### config.mk
export PLATFORM = ihp-sg13g2
export DESIGN_NAME = instr_fetch_unit_flat
export DESIGN_NICKNAME = d
export VERILOG_FILES = /design/src/rtl/instr_fetch_unit_if.sv /design/src/rtl/instr_fetch_unit.sv /design/src/flat_wrapper.sv
export SDC_FILE = /design/constraint.sdc
export NUM_CORES = 1
export LEC_CHECK = 0
export BUFFER_PORTS_ARGS = -buffer_cell sg13g2_buf_4
export CAP_MARGIN = 30
export CORE_ASPECT_RATIO = 0.6
export CORE_UTILIZATION = 54
export CTS_BUF_LIST = sg13g2_buf_4 sg13g2_buf_8
export DETAILED_ROUTE_END_ITERATION = 10
export PLACE_DENSITY_LB_ADDON = 0.15
export SLEW_MARGIN = 20
export SYNTH_ARGS = -nofsm -noshare
export SYNTH_HDL_FRONTEND = slang
export SYNTH_SLANG_ARGS = --single-unit
### constraint.sdc
create_clock -name clk -period 2.7 [get_ports clk]
set_clock_uncertainty 0.2 [all_clocks]
set_input_delay 0 -clock clk [delete_from_list [all_inputs] [get_ports clk]]
set_output_delay 0 -clock clk [all_outputs]
set_load 0.01 [all_outputs]
### src/rtl/instr_fetch_unit_if.sv
// Bundles the fetch stage's instruction-memory port and its issue port to the decode/control stage.
// master = fetch unit, slave = memory plus decode environment.
interface instr_fetch_unit_if;
    logic        imem_req;
    logic [31:0] imem_addr;
    logic [31:0] imem_rdata;
    logic        imem_valid;
    logic [31:0] instr;
    logic [6:0]  op;
    logic [31:0] pc;
    logic [31:0] pc_plus4;
    logic        instr_valid;
    logic        accept;
    logic        PCSrc;
    logic [31:0] imm_ext;
    logic        misaligned;

    modport master (
        output imem_req, imem_addr, instr, op, pc, pc_plus4, instr_valid, misaligned,
        input  imem_rdata, imem_valid, accept, PCSrc, imm_ext
    );

    modport slave (
        input  imem_req, imem_addr, instr, op, pc, pc_plus4, instr_valid, misaligned,
        output imem_rdata, imem_valid, accept, PCSrc, imm_ext
    );
endinterface

### src/rtl/instr_fetch_unit.sv
// PC and instruction-fetch stage: fetches one word per instruction, issues it downstream,
// and redirects the PC on accept; a misaligned taken branch halts the stage until reset.
module instr_fetch_unit #(
    parameter logic [31:0] RESET_PC = 32'h0000_0000
) (
    input  logic                   clk,
    input  logic                   rst,
    instr_fetch_unit_if.master     bus
);

    localparam logic [31:0] NOP = 32'h0000_0013;

    typedef enum logic [1:0] {
        S_FETCH = 2'd0,
        S_ISSUE = 2'd1,
        S_HALT  = 2'd2
    } state_t;

    state_t      r_state;
    logic [31:0] r_pc;
    logic [31:0] r_instr;
    logic        r_misaligned;

    state_t      w_state_nxt;
    logic [31:0] w_pc_nxt;
    logic [31:0] w_instr_nxt;
    logic        w_misaligned_nxt;
    logic [31:0] w_target;

    // NOTE: sequential state uses non-blocking assignments so every register samples
    // pre-edge values; rst is checked first so it overrides any in-flight handshake.
    always_ff @(posedge clk) begin
        if (rst) begin
            r_state      <= S_FETCH;
            r_pc         <= RESET_PC;
            r_instr      <= NOP;
            r_misaligned <= 1'b0;
        end else begin
            r_state      <= w_state_nxt;
            r_pc         <= w_pc_nxt;
            r_instr      <= w_instr_nxt;
            r_misaligned <= w_misaligned_nxt;
        end
    end

    assign w_target = bus.PCSrc ? (r_pc + bus.imm_ext) : (r_pc + 32'd4);

    // NOTE: every signal gets a hold-value default before the case so no latch is inferred.
    always_comb begin
        w_state_nxt      = r_state;
        w_pc_nxt         = r_pc;
        w_instr_nxt      = r_instr;
        w_misaligned_nxt = r_misaligned;
        unique case (r_state)
            S_FETCH: begin
                if (bus.imem_valid) begin
                    w_instr_nxt = bus.imem_rdata;
                    w_state_nxt = S_ISSUE;
                end
            end
            S_ISSUE: begin
                if (bus.accept) begin
                    if (bus.PCSrc && (w_target[1:0] != 2'b00)) begin
                        w_misaligned_nxt = 1'b1;
                        w_state_nxt      = S_HALT;
                    end else begin
                        w_pc_nxt    = w_target;
                        w_state_nxt = S_FETCH;
                    end
                end
            end
            S_HALT: begin
                w_state_nxt = S_HALT;
            end
            default: begin
                w_state_nxt = S_FETCH;
            end
        endcase
    end

    // Handshake outputs decode registered state only, never the inputs.
    assign bus.imem_req    = (r_state == S_FETCH);
    assign bus.instr_valid = (r_state == S_ISSUE);
    assign bus.imem_addr   = r_pc;
    assign bus.pc          = r_pc;
    assign bus.pc_plus4    = r_pc + 32'd4;
    assign bus.instr       = r_instr;
    assign bus.op          = r_instr[6:0];
    assign bus.misaligned  = r_misaligned;

endmodule

### src/flat_wrapper.sv
// flat-port wrapper written by rule: the top's interface ports become plain ports
module instr_fetch_unit_flat 
#(
    parameter logic [31:0] RESET_PC = 32'h0000_0000
)
  (clk, rst, bus_imem_req, bus_imem_addr, bus_instr, bus_op, bus_pc, bus_pc_plus4, bus_instr_valid, bus_misaligned, bus_imem_rdata, bus_imem_valid, bus_accept, bus_PCSrc, bus_imm_ext);
  instr_fetch_unit_if bus_i ();
  input  logic clk;
  input  logic rst;
  output wire logic [$bits(bus_i.imem_req)-1:0] bus_imem_req;
  output wire logic [$bits(bus_i.imem_addr)-1:0] bus_imem_addr;
  output wire logic [$bits(bus_i.instr)-1:0] bus_instr;
  output wire logic [$bits(bus_i.op)-1:0] bus_op;
  output wire logic [$bits(bus_i.pc)-1:0] bus_pc;
  output wire logic [$bits(bus_i.pc_plus4)-1:0] bus_pc_plus4;
  output wire logic [$bits(bus_i.instr_valid)-1:0] bus_instr_valid;
  output wire logic [$bits(bus_i.misaligned)-1:0] bus_misaligned;
  input wire logic [$bits(bus_i.imem_rdata)-1:0] bus_imem_rdata;
  input wire logic [$bits(bus_i.imem_valid)-1:0] bus_imem_valid;
  input wire logic [$bits(bus_i.accept)-1:0] bus_accept;
  input wire logic [$bits(bus_i.PCSrc)-1:0] bus_PCSrc;
  input wire logic [$bits(bus_i.imm_ext)-1:0] bus_imm_ext;
  assign bus_imem_req = bus_i.imem_req;
  assign bus_imem_addr = bus_i.imem_addr;
  assign bus_instr = bus_i.instr;
  assign bus_op = bus_i.op;
  assign bus_pc = bus_i.pc;
  assign bus_pc_plus4 = bus_i.pc_plus4;
  assign bus_instr_valid = bus_i.instr_valid;
  assign bus_misaligned = bus_i.misaligned;
  assign bus_i.imem_rdata = bus_imem_rdata;
  assign bus_i.imem_valid = bus_imem_valid;
  assign bus_i.accept = bus_accept;
  assign bus_i.PCSrc = bus_PCSrc;
  assign bus_i.imm_ext = bus_imm_ext;
  instr_fetch_unit #(.RESET_PC(RESET_PC)) u_core (.clk(clk), .rst(rst), .bus(bus_i));
endmodule
==> results.cfg, run 1 <==
[outcome]
status = finished with violations
violations = max-fanout violations

[synth]
yosys_most_used_dff = sg13g2_dfrbpq_1
yosys.area.top_type_share_pct = 33.3
yosysWarningCount = 1
synth_cell_types = 32
yosysSeqAreaShare_pct = 33.3
netlist_area_mm2 = 0.00986
cell_type_contributing_the_most_total_cell_area_after_synthesis = sg13g2_dfrbpq_1
netlist_top_cells_count = sg13g2_nand2_1 (102), sg13g2_buf_1 (97), sg13g2_nor2_1 (89)
postSynthCellCount = 772
yosys_register_bits = 67
leading_post_synthesis_cells_by_cell_area = sg13g2_dfrbpq_1 (33%), sg13g2_nand2_1 (7.5%), sg13g2_xnor2_1 (7.5%), sg13g2_buf_1 (7.1%), sg13g2_nor2_1 (6.6%)
syn_avg_cell_area_um2 = 12.8
yosys.cell_count.top_type = sg13g2_nand2_1

[timing]
finalHoldWorstSlack_ps = 21.8
hold_violation_total_from_the_final_report = 0
unrepaired_setup_endpoints_after_global_routing = false
min_period_over_period_pct = 93.2
fin_tns_setup_ps = 0
worst_slew_pin_slew_ps = 362
finalSetupViolations = 0
pins_over_their_fanout_limit = 1
worst_slack_ps = 183
slew_headroom_pct = 85.6
max_freq_mhz = 397
min_period_ps = 2520
maxSlewViolCount = 0

[setup_path]
startpoint_type = flip-flop
critical_path.cell_chain = a22oi_1 -> o21ai_1 -> a221oi_1 -> or4_1 -> nand3_1 -> a21oi_1 -> o21ai_1 -> and3_1 -> o21ai_1 -> mux2_1 -> a221oi_1 -> mux2_1
cpMostUsedCell = sg13g2_o21ai_1
cp.required_ps = 2610
crit_path_top_delay_cell = sg13g2_dfrbpq_1
cp-end-kind = flip-flop
critPathKind = flip-flop to flip-flop
worstPathMaxFanout = 7
cp.arrival_ps = 2430
critical-path-max-stage-delay_ps = 280

[power_and_ir_drop]
sw_power_mw = 0.548
switching_share_pct = 20.8
p_per_area_mw_per_mm2 = 183
power.share.combinational_pct = 16.6
power.share.clock_pct = 29.8
max-vdd-ir-drop_mv = 6.57
internal_power_mw = 2.09
seq_power_share_pct = 53.7
static-leakage-power_nw = 345

[floorplanning]
chip_width_um = 209
placeableCoreArea_mm2 = 0.0177
tap-cell-count = 0
die_h_um = 140
boundary_pin_count = 207
floorplan.initialDensity_pct = 55.6
core.rowCount = 27
die_area_mm2 = 0.0292

[global_routing]
wire_length_of_the_first_global_routing_pass_mm = 44.4
grt_antenna_before_repair = 0
globalRouteTotalUtil_pct = 13.1
overflow_after_grt = 0
grt_max_degree = 17
grt_pass1_vias = 6237

[finish]
num-nets-final = 1146
post_route_cell_area_mm2 = 0.0144
area_delta_synth_final_pct = 46.0
proportion_of_layout_cells_with_a_drive_suffix_above_1_pct = 21.6
antenna_diode_instance_count = 0
final-instance-count-excl-fill = 1088
n_fill_cell = 691
multi_input_area_mm2 = 0.00564
seqCellArea_mm2 = 0.00328

[placed_design]
preCtsSetupSlack_ps = 211
routabilityCongestion = 0.546
place.detailed.hpwl_mm = 22.4
placed_cell_area_mm2 = 0.0130
place_inst = 998
io_buffer_count = 206

[clock_network]
post_cts_clock_slew_at_the_launch_and_capture_registers_of_the_worst_setup_and_hold_paths_ps = 30
clk-insertion-delay-late_ps = 230
numClockSinks = 67
cts_max_path_buffers = 2
cts.root.buffer_cell = sg13g2_buf_8
numCtsBuffers = 17
cts_tree = built
level_count_of_the_clock_h_tree = 4

[flow_run]
cap_violations = 0

[routing]
wl_metal2_mm = 15.5
drt-total-wl_mm = 28.9
num_vias = 6434
detail_route.vias_per_cell = 5.91
final_antenna_net_count = 0
total_length_of_routed_metal3_wires_mm = 11.7
drt-wirelength-per-cell_um = 26.5
metal4_wirelength_mm = 1.70
remaining_drc_errors = 0
initial_drt_markers = 565
dr.pass1.iters = 5

[hold_path]
hp-class = primary input to flip-flop
==> registers in the layout, indices dropped and copies added, names as in the netlist <==
signal,cells
u_core.bus.imem_addr,32
u_core.bus.instr,32
u_core.r_state,2
u_core.bus.misaligned,1
==> per-layer routing <==
layer | vias to the layer above | GRT usage, % | part of all wire (%)
Metal2 | 2984 | 34.9 | 54
Metal1 | 3142 | - | -
Metal4 | 4 | 0.927 | 5.9
Metal5 | - | 0 | 0.066
Metal3 | 304 | 18.7 | 40
==> area by class of cell <==
cell class              count  area share (%)
flip-flops and latches     67            22.8
clock buffers              17            2.79
clock inverters            13           0.492
repair buffers            327            30.4
multi-input cells         571            39.2
tie cells                  67            3.38
inverters                  26           0.984
==> repair_timing <==
action / 4_1_cts / 5_1_grt
hold endpoints to repair: 58 / 0
setup buffers: 0 / 5
resized for setup: 0 / 1
hold buffers: 55 / 0
setup endpoints to repair: 0 / 4
==> layout by cell type (no fill, tap or decap), types with 8 or more instances in the layout <==
cell type / count
sg13g2_buf_4: 206
sg13g2_nand2_1: 102
sg13g2_nor2_1: 89
sg13g2_dfrbpq_1: 67
sg13g2_tiehi: 67
sg13g2_a21oi_1: 66
sg13g2_buf_1: 64
sg13g2_dlygate4sd3_1: 55
sg13g2_xnor2_1: 51
sg13g2_o21ai_1: 42
sg13g2_inv_1: 39
sg13g2_nand3_1: 29
sg13g2_and2_1: 21
sg13g2_xor2_1: 21
sg13g2_buf_8: 17
sg13g2_nor3_1: 16
sg13g2_nor2b_1: 15
sg13g2_or2_1: 14
sg13g2_a221oi_1: 14
sg13g2_nand2b_1: 11
sg13g2_a22oi_1: 9
sg13g2_mux2_1: 9
sg13g2_nor4_1: 8
==> final timing paths <==
check | from | end | slack (ps) | depth (start not counted)
hold / removal | bus_imm_ext[23] | u_core.bus.imem_addr[23] | 20 | 6
setup / recovery | u_core.bus.imem_addr[1] | u_core.bus.imem_addr[30] | 180 | 12
hold reg to reg | u_core.bus.instr[21] | u_core.bus.instr[21] | 100 | 2
setup reg to reg | u_core.bus.imem_addr[1] | u_core.bus.imem_addr[30] | 180 | 12
==> worst max-delay path: cells and delay by family, from the launching register on <==
kind / cells / cell delay (ps)
AO/OA/AOI/OAI: 7 / 990
flip-flops: 1 / 280
multiplexers: 2 / 330
AND/OR/NAND/NOR: 3 / 610
==> logic make-up (layout without fill, tap and decap cells) <==
| logic type | Yosys count | count (layout) | synth area share [%] |
|---|---|---|---|
| compound gates | 141 | 141 | 14.3 |
| xor+xnor | 72 | 72 | 10.6 |
| flops | 67 | 67 | 33.3 |
| buf+inv | 133 | 383 | 9.50 |
| simple gates | 349 | 349 | 30.6 |
| mux | 9 | 9 | 1.66 |
| other cells | 1 | 67 | 0.0736 |
==> power by group through the flow <==
stage / Sequential, mW / Clock, mW / Combinational, mW
global route: 1.42 / 0.831 / 0.472
finish: 1.42 / 0.786 / 0.437
global placement: 1.42 / 0 / 0.360
detailed placement: 1.43 / 0 / 0.373
CTS: 1.41 / 0.796 / 0.427
floorplan: 1.42 / 0 / 0.178
==> stage by stage <==
stage,utilization (%),power [mW]
3_3_place_gp,73.2,1.78
4_1_cts,80.9,2.64
6_report,81.1,2.64
5_1_grt,81.1,2.72
3_5_place_dp,73.2,1.80
2_1_floorplan,-,1.60
Note: power is estimated with default switching activity, not from simulation.
==> inputs of run 2 (changes only) <==
Settings changed: BUFFER_PORTS_ARGS -buffer_cell sg13g2_buf_4 to -buffer_cell sg13g2_buf_1.
==> results.cfg, run 2 (synthesis results as in run 1) <==
[global_routing]
overflow_after_grt = 0
grt_antenna_before_repair = 0
grt_max_degree = 17
grt_pass1_vias = 5946
wire_length_of_the_first_global_routing_pass_mm = 40.6
globalRouteTotalUtil_pct = 11.8

[setup_path]
cp.arrival_ps = 2380
critPathKind = flip-flop to flip-flop
reg2reg_depth = 12
worstPathMaxFanout = 7
startpoint_type = flip-flop
rr_startpoint = u_core.bus.imem_addr[1]
cp-end-kind = flip-flop
timing.reg2reg.setup_slack_ps = 230
worst_r2r_endpoint = u_core.bus.imem_addr[25]
cp.required_ps = 2610

[power_and_ir_drop]
static-leakage-power_nw = 377
max-vdd-ir-drop_mv = 3.65
p_per_area_mw_per_mm2 = 198

[floorplanning]
placeableCoreArea_mm2 = 0.0177
floorplan.initialDensity_pct = 55.6
tap-cell-count = 0
die_area_mm2 = 0.0292
core.rowCount = 27
boundary_pin_count = 207
die_h_um = 140
chip_width_um = 209

[finish]
area_delta_synth_final_pct = 31.1
utilization_pct = 72.8
antenna_diode_instance_count = 0
proportion_of_layout_cells_with_a_drive_suffix_above_1_pct = 2.58
num-nets-final = 1145
layout_commonest_cell = sg13g2_buf_1
n_fill_cell = 858
final-instance-count-excl-fill = 1087
final_cell_mix = sg13g2_buf_1 (265), sg13g2_nand2_1 (102), sg13g2_nor2_1 (89)

[clock_network]
numCtsBuffers = 17
cts_resized = 0
post_cts_clock_slew_at_the_launch_and_capture_registers_of_the_worst_setup_and_hold_paths_ps = 30
numClockSinks = 67
clk-insertion-delay-late_ps = 230
cts_tree = built
level_count_of_the_clock_h_tree = 4
cts_max_path_buffers = 2
cts.root.buffer_cell = sg13g2_buf_8

[placed_design]
place_inst = 997
routabilityCongestion = 0.551
place.detailed.hpwl_mm = 20.5
io_buffer_count = 206

[timing]
finalSetupViolations = 0
max_freq_mhz = 405
min_period_over_period_pct = 91.5
unrepaired_setup_endpoints_after_global_routing = false
maxSlewViolCount = 0
pins_over_their_fanout_limit = 1
finalHoldWorstSlack_ps = 0.895
fin_tns_setup_ps = 0
slew_headroom_pct = 84.7
worst_slew_pin_slew_ps = 383
min_period_ps = 2470
hold_violation_total_from_the_final_report = 0

[routing]
final_antenna_net_count = 0
remaining_drc_errors = 0
drt-wirelength-per-cell_um = 24.0
dr.pass1.iters = 5
metal4_wirelength_mm = 1.28
num_vias = 6092
detail_route.vias_per_cell = 5.60
wl_metal2_mm = 13.8
drt-total-wl_mm = 26.1
total_length_of_routed_metal3_wires_mm = 11.0
initial_drt_markers = 513

[hold_path]
hold-path-cell-count = 6
min_to = u_core.bus.imem_addr[2]
timing.hold.worst.start = bus_PCSrc
hp-class = primary input to flip-flop

[outcome]
violations = max-fanout violations
status = finished with violations

[flow_run]
cap_violations = 0
[run 2: cell type report]
class	instances	area, um2	share of cell area [%]
clock inverter	13	70.8	0.548
clock buffer	17	401	3.10
tie	67	486	3.76
sequential	67	3280	25.4
timing repair buffer	326	2900	22.5
inverter	26	142	1.10
multi-input combinational	571	5630	43.6
[run 2: critical path, cell delays in order (launching register included)]
cell	delay [ps]
sg13g2_dfrbpq_1	250
sg13g2_a22oi_1	150
sg13g2_o21ai_1	220
sg13g2_a221oi_1	160
sg13g2_or4_1	250
sg13g2_and3_1	140
sg13g2_o21ai_1	270
sg13g2_a21oi_2	150
sg13g2_nor2_1	80
sg13g2_o21ai_1	80
sg13g2_xor2_1	110
sg13g2_a21oi_1	110
sg13g2_mux2_1	180
[run 2: through the flow]
stage / setup slack [ps] / area, um2 / total power, mW
2_1_floorplan: 480 / 10300 / 1.60
3_3_place_gp: 387 / 11500 / 1.70
3_5_place_dp: 251 / 11500 / 1.71
4_1_cts: 242 / 12900 / 2.56
5_1_grt: 50.1 / 12900 / 2.64
6_report: 229 / 12900 / 2.55
[run 2: routing by layer]
| metal | global-route usage [%] | vias to the layer above | part of all wire [%] |
|---|---|---|---|
| Metal3 | 17.6 | 261 | 42 |
| Metal1 | - | 3130 | - |
| Metal5 | 0 | - | 0.077 |
| Metal2 | 31.0 | 2697 | 53 |
| Metal4 | 0.278 | 4 | 4.9 |
[run 2: worst max path at each step]
stage | cells past startpoint | slack, ps | from | endpoint
CTS | 13 | 240 | u_core.bus.imem_addr[1] | u_core.bus.imem_addr[17]
floorplan | 13 | 480 | u_core.bus.imem_addr[1] | u_core.bus.imem_addr[30]
finish | 12 | 230 | u_core.bus.imem_addr[1] | u_core.bus.imem_addr[25]
global placement | 14 | 390 | u_core.bus.imem_addr[3] | u_core.bus.imem_addr[16]
detailed placement | 13 | 250 | u_core.bus.imem_addr[1] | u_core.bus.imem_addr[17]
global route | 12 | 50 | u_core.bus.imem_addr[1] | u_core.bus.imem_addr[25]
[run 2: what timing repair did]
action / 4_1_cts / 5_1_grt
hold endpoints to repair: 47 / 0
hold buffers: 59 / 0
setup buffers: 0 / 1
setup endpoints to repair: 0 / 2
[run 2: power breakdown]
| group | internal [mW] | switching [mW] | total [mW] |
|---|---|---|---|
| combinational | 0.157 | 0.195 | 0.352 |
| sequential | 1.39 | 0.0217 | 1.41 |
| clock | 0.472 | 0.316 | 0.789 |
==> inputs of run 3 (changes only) <==
--- a/config.mk
+++ b/config.mk
@@ -10,2 +10,3 @@
 export CORE_ASPECT_RATIO = 0.6
+export CORE_MARGIN = 22
 export CORE_UTILIZATION = 54
--- a/constraint.sdc
+++ b/constraint.sdc
@@ -4,2 +4,2 @@
 set_output_delay 0 -clock clk [all_outputs]
-set_load 0.01 [all_outputs]
+set_load 0.005 [all_outputs]
==> results.cfg, run 3 (synthesis results as in run 1) <==
[routing]
remaining_drc_errors = 0
final_antenna_net_count = 0
dr.pass1.iters = 4
num_vias = 6052
drt-total-wl_mm = 26.8
detail_route.vias_per_cell = 5.63
drt-wirelength-per-cell_um = 24.9
initial_drt_markers = 393

[timing]
fin_tns_setup_ps = 0
slew_headroom_pct = 83.9
finalSetupViolations = 0
finalHoldWorstSlack_ps = 22.9
hold_violation_total_from_the_final_report = 0
min_period_over_period_pct = 92.6
unrepaired_setup_endpoints_after_global_routing = false
pins_over_their_fanout_limit = 1
maxSlewViolCount = 0
min_period_ps = 2500
max_freq_mhz = 400
worst_slew_pin_slew_ps = 404

[clock_network]
cts_resized = 0
cts.root.buffer_cell = sg13g2_buf_8
numClockSinks = 67
clk-insertion-delay-late_ps = 230
post_cts_clock_slew_at_the_launch_and_capture_registers_of_the_worst_setup_and_hold_paths_ps = 30
postCtsSetupRepairBufs = 0
numCtsBuffers = 17
cts_max_path_buffers = 2
cts_tree = built
level_count_of_the_clock_h_tree = 4
cts-hold-fix-buffers = 47

[power_and_ir_drop]
static-leakage-power_nw = 376
power.share.combinational_pct = 13.0
seq_power_share_pct = 56.1
switching_share_pct = 20.2
power.share.clock_pct = 30.9
internal_power_mw = 2.01
sw_power_mw = 0.510
p_per_area_mw_per_mm2 = 198
max-vdd-ir-drop_mv = 4.25

[placed_design]
placed_cell_area_mm2 = 0.0115
place.detailed.hpwl_mm = 21.8
routabilityCongestion = 0.579
io_buffer_count = 206

[floorplanning]
floorplan.initialDensity_pct = 55.4
core.rowCount = 27
tap-cell-count = 0
placeableCoreArea_mm2 = 0.0178
boundary_pin_count = 207
chip_width_um = 218
die_h_um = 149
die_area_mm2 = 0.0325

[setup_path]
worstPathMaxFanout = 7
timing.reg2reg.setup_slack_ps = 200
startpoint_type = flip-flop
worst_r2r_endpoint = u_core.bus.imem_addr[16]
cp.required_ps = 2610
cp.arrival_ps = 2410
crit_path_start = u_core.bus.imem_addr[1]
crit_end = u_core.bus.imem_addr[16]
reg2reg_depth = 13
cp-end-kind = flip-flop
rr_startpoint = u_core.bus.imem_addr[1]
critPathKind = flip-flop to flip-flop

[outcome]
status = finished with violations
violations = max-fanout violations

[global_routing]
metal4_usage_pct = 0.337
grt_antenna_before_repair = 0
grt_pass1_vias = 6029
grt.busiest_layer = Metal2
wire_length_of_the_first_global_routing_pass_mm = 40.9
globalRouteTotalUtil_pct = 10.9
gr-usage-metal2_pct = 28.2
overflow_after_grt = 0
grt_max_degree = 17
global_route.usage.metal3_pct = 16.6

[flow_run]
cap_violations = 0

[finish]
utilization_pct = 71.5
proportion_of_layout_cells_with_a_drive_suffix_above_1_pct = 2.42
n_fill_cell = 920
num-nets-final = 1133
post_route_cell_area_mm2 = 0.0127
antenna_diode_instance_count = 0
layout_commonest_cell = sg13g2_buf_1
final_cell_mix = sg13g2_buf_1 (267), sg13g2_nand2_1 (102), sg13g2_nor2_1 (89)
area_delta_synth_final_pct = 29.0

[hold_path]
hp-class = primary input to flip-flop
run 3: changes by cell type in the layout (fill, tap and decap cells not counted):
cell and delta:
sg13g2_buf_2 -2, sg13g2_dlygate4sd3_1 -12, sg13g2_buf_1 +2
run 3: through the flow:
step | std cells | setup slack [ps] | total power, mW
2_1_floorplan | 838 | 497 | 1.59
4_1_cts | 1075 | 240 | 2.53
3_3_place_gp | 998 | 376 | 1.69
5_1_grt | 1075 | 30.1 | 2.61
3_5_place_dp | 998 | 268 | 1.71
6_report | 1075 | 199 | 2.52
run 3: layout make-up:
| class | count | area [um2] | area share, % |
|---|---|---|---|
| Sequential cell | 67 | 3280 | 25.8 |
| Tie cell | 67 | 486 | 3.82 |
| Inverter | 26 | 142 | 1.11 |
| Clock inverter | 13 | 70.8 | 0.556 |
| Timing Repair Buffer | 314 | 2710 | 21.3 |
| Clock buffer | 17 | 401 | 3.15 |
| Multi-Input combinational cell | 571 | 5630 | 44.3 |
run 3: routing by layer:
layer / vias to the layer above / wire length, um / share of wire (%)
Metal1: 3096 / - / -
Metal2: 2758 / 14400 / 54
Metal3: 196 / 11400 / 43
Metal4: 2 / 988 / 3.7
Metal5: - / 10 / 0.037
run 3: critical path, stage by stage, from the launching register on:
cell	delay, ps
sg13g2_dfrbpq_1	230
sg13g2_a22oi_1	150
sg13g2_o21ai_1	150
sg13g2_a221oi_1	200
sg13g2_buf_1	160
sg13g2_nor3_2	70
sg13g2_o21ai_1	110
sg13g2_o21ai_1	160
sg13g2_a221oi_1	380
sg13g2_a21oi_2	150
sg13g2_o21ai_1	110
sg13g2_nand3_1	120
sg13g2_xnor2_1	140
sg13g2_nor2_2	60
run 3: power groups by stage:
stage | registers [mW] | clock network, mW | logic (mW)
finish | 1.41 | 0.779 | 0.328
global route | 1.42 | 0.826 | 0.364
CTS | 1.41 | 0.792 | 0.324
detailed placement | 1.42 | 0 | 0.281
global placement | 1.42 | 0 | 0.271
floorplan | 1.42 | 0 | 0.173
run 3: worst min-delay path by stage:
stage / from / endpoint / slack, ps / cells after the start
finish: bus_imm_ext[28] / u_core.bus.imem_addr[28] / 20 / 6
global route: bus_imm_ext[29] / u_core.bus.imem_addr[30] / 30 / 4
CTS: bus_imm_ext[28] / u_core.bus.imem_addr[28] / 9 / 6
detailed placement: bus_imem_rdata[20] / u_core.bus.instr[20] / -30 / 3
global placement: bus_imem_rdata[2] / u_core.bus.instr[2] / -30 / 3
floorplan: bus_imm_ext[0] / u_core.bus.imem_addr[0] / -130 / 1
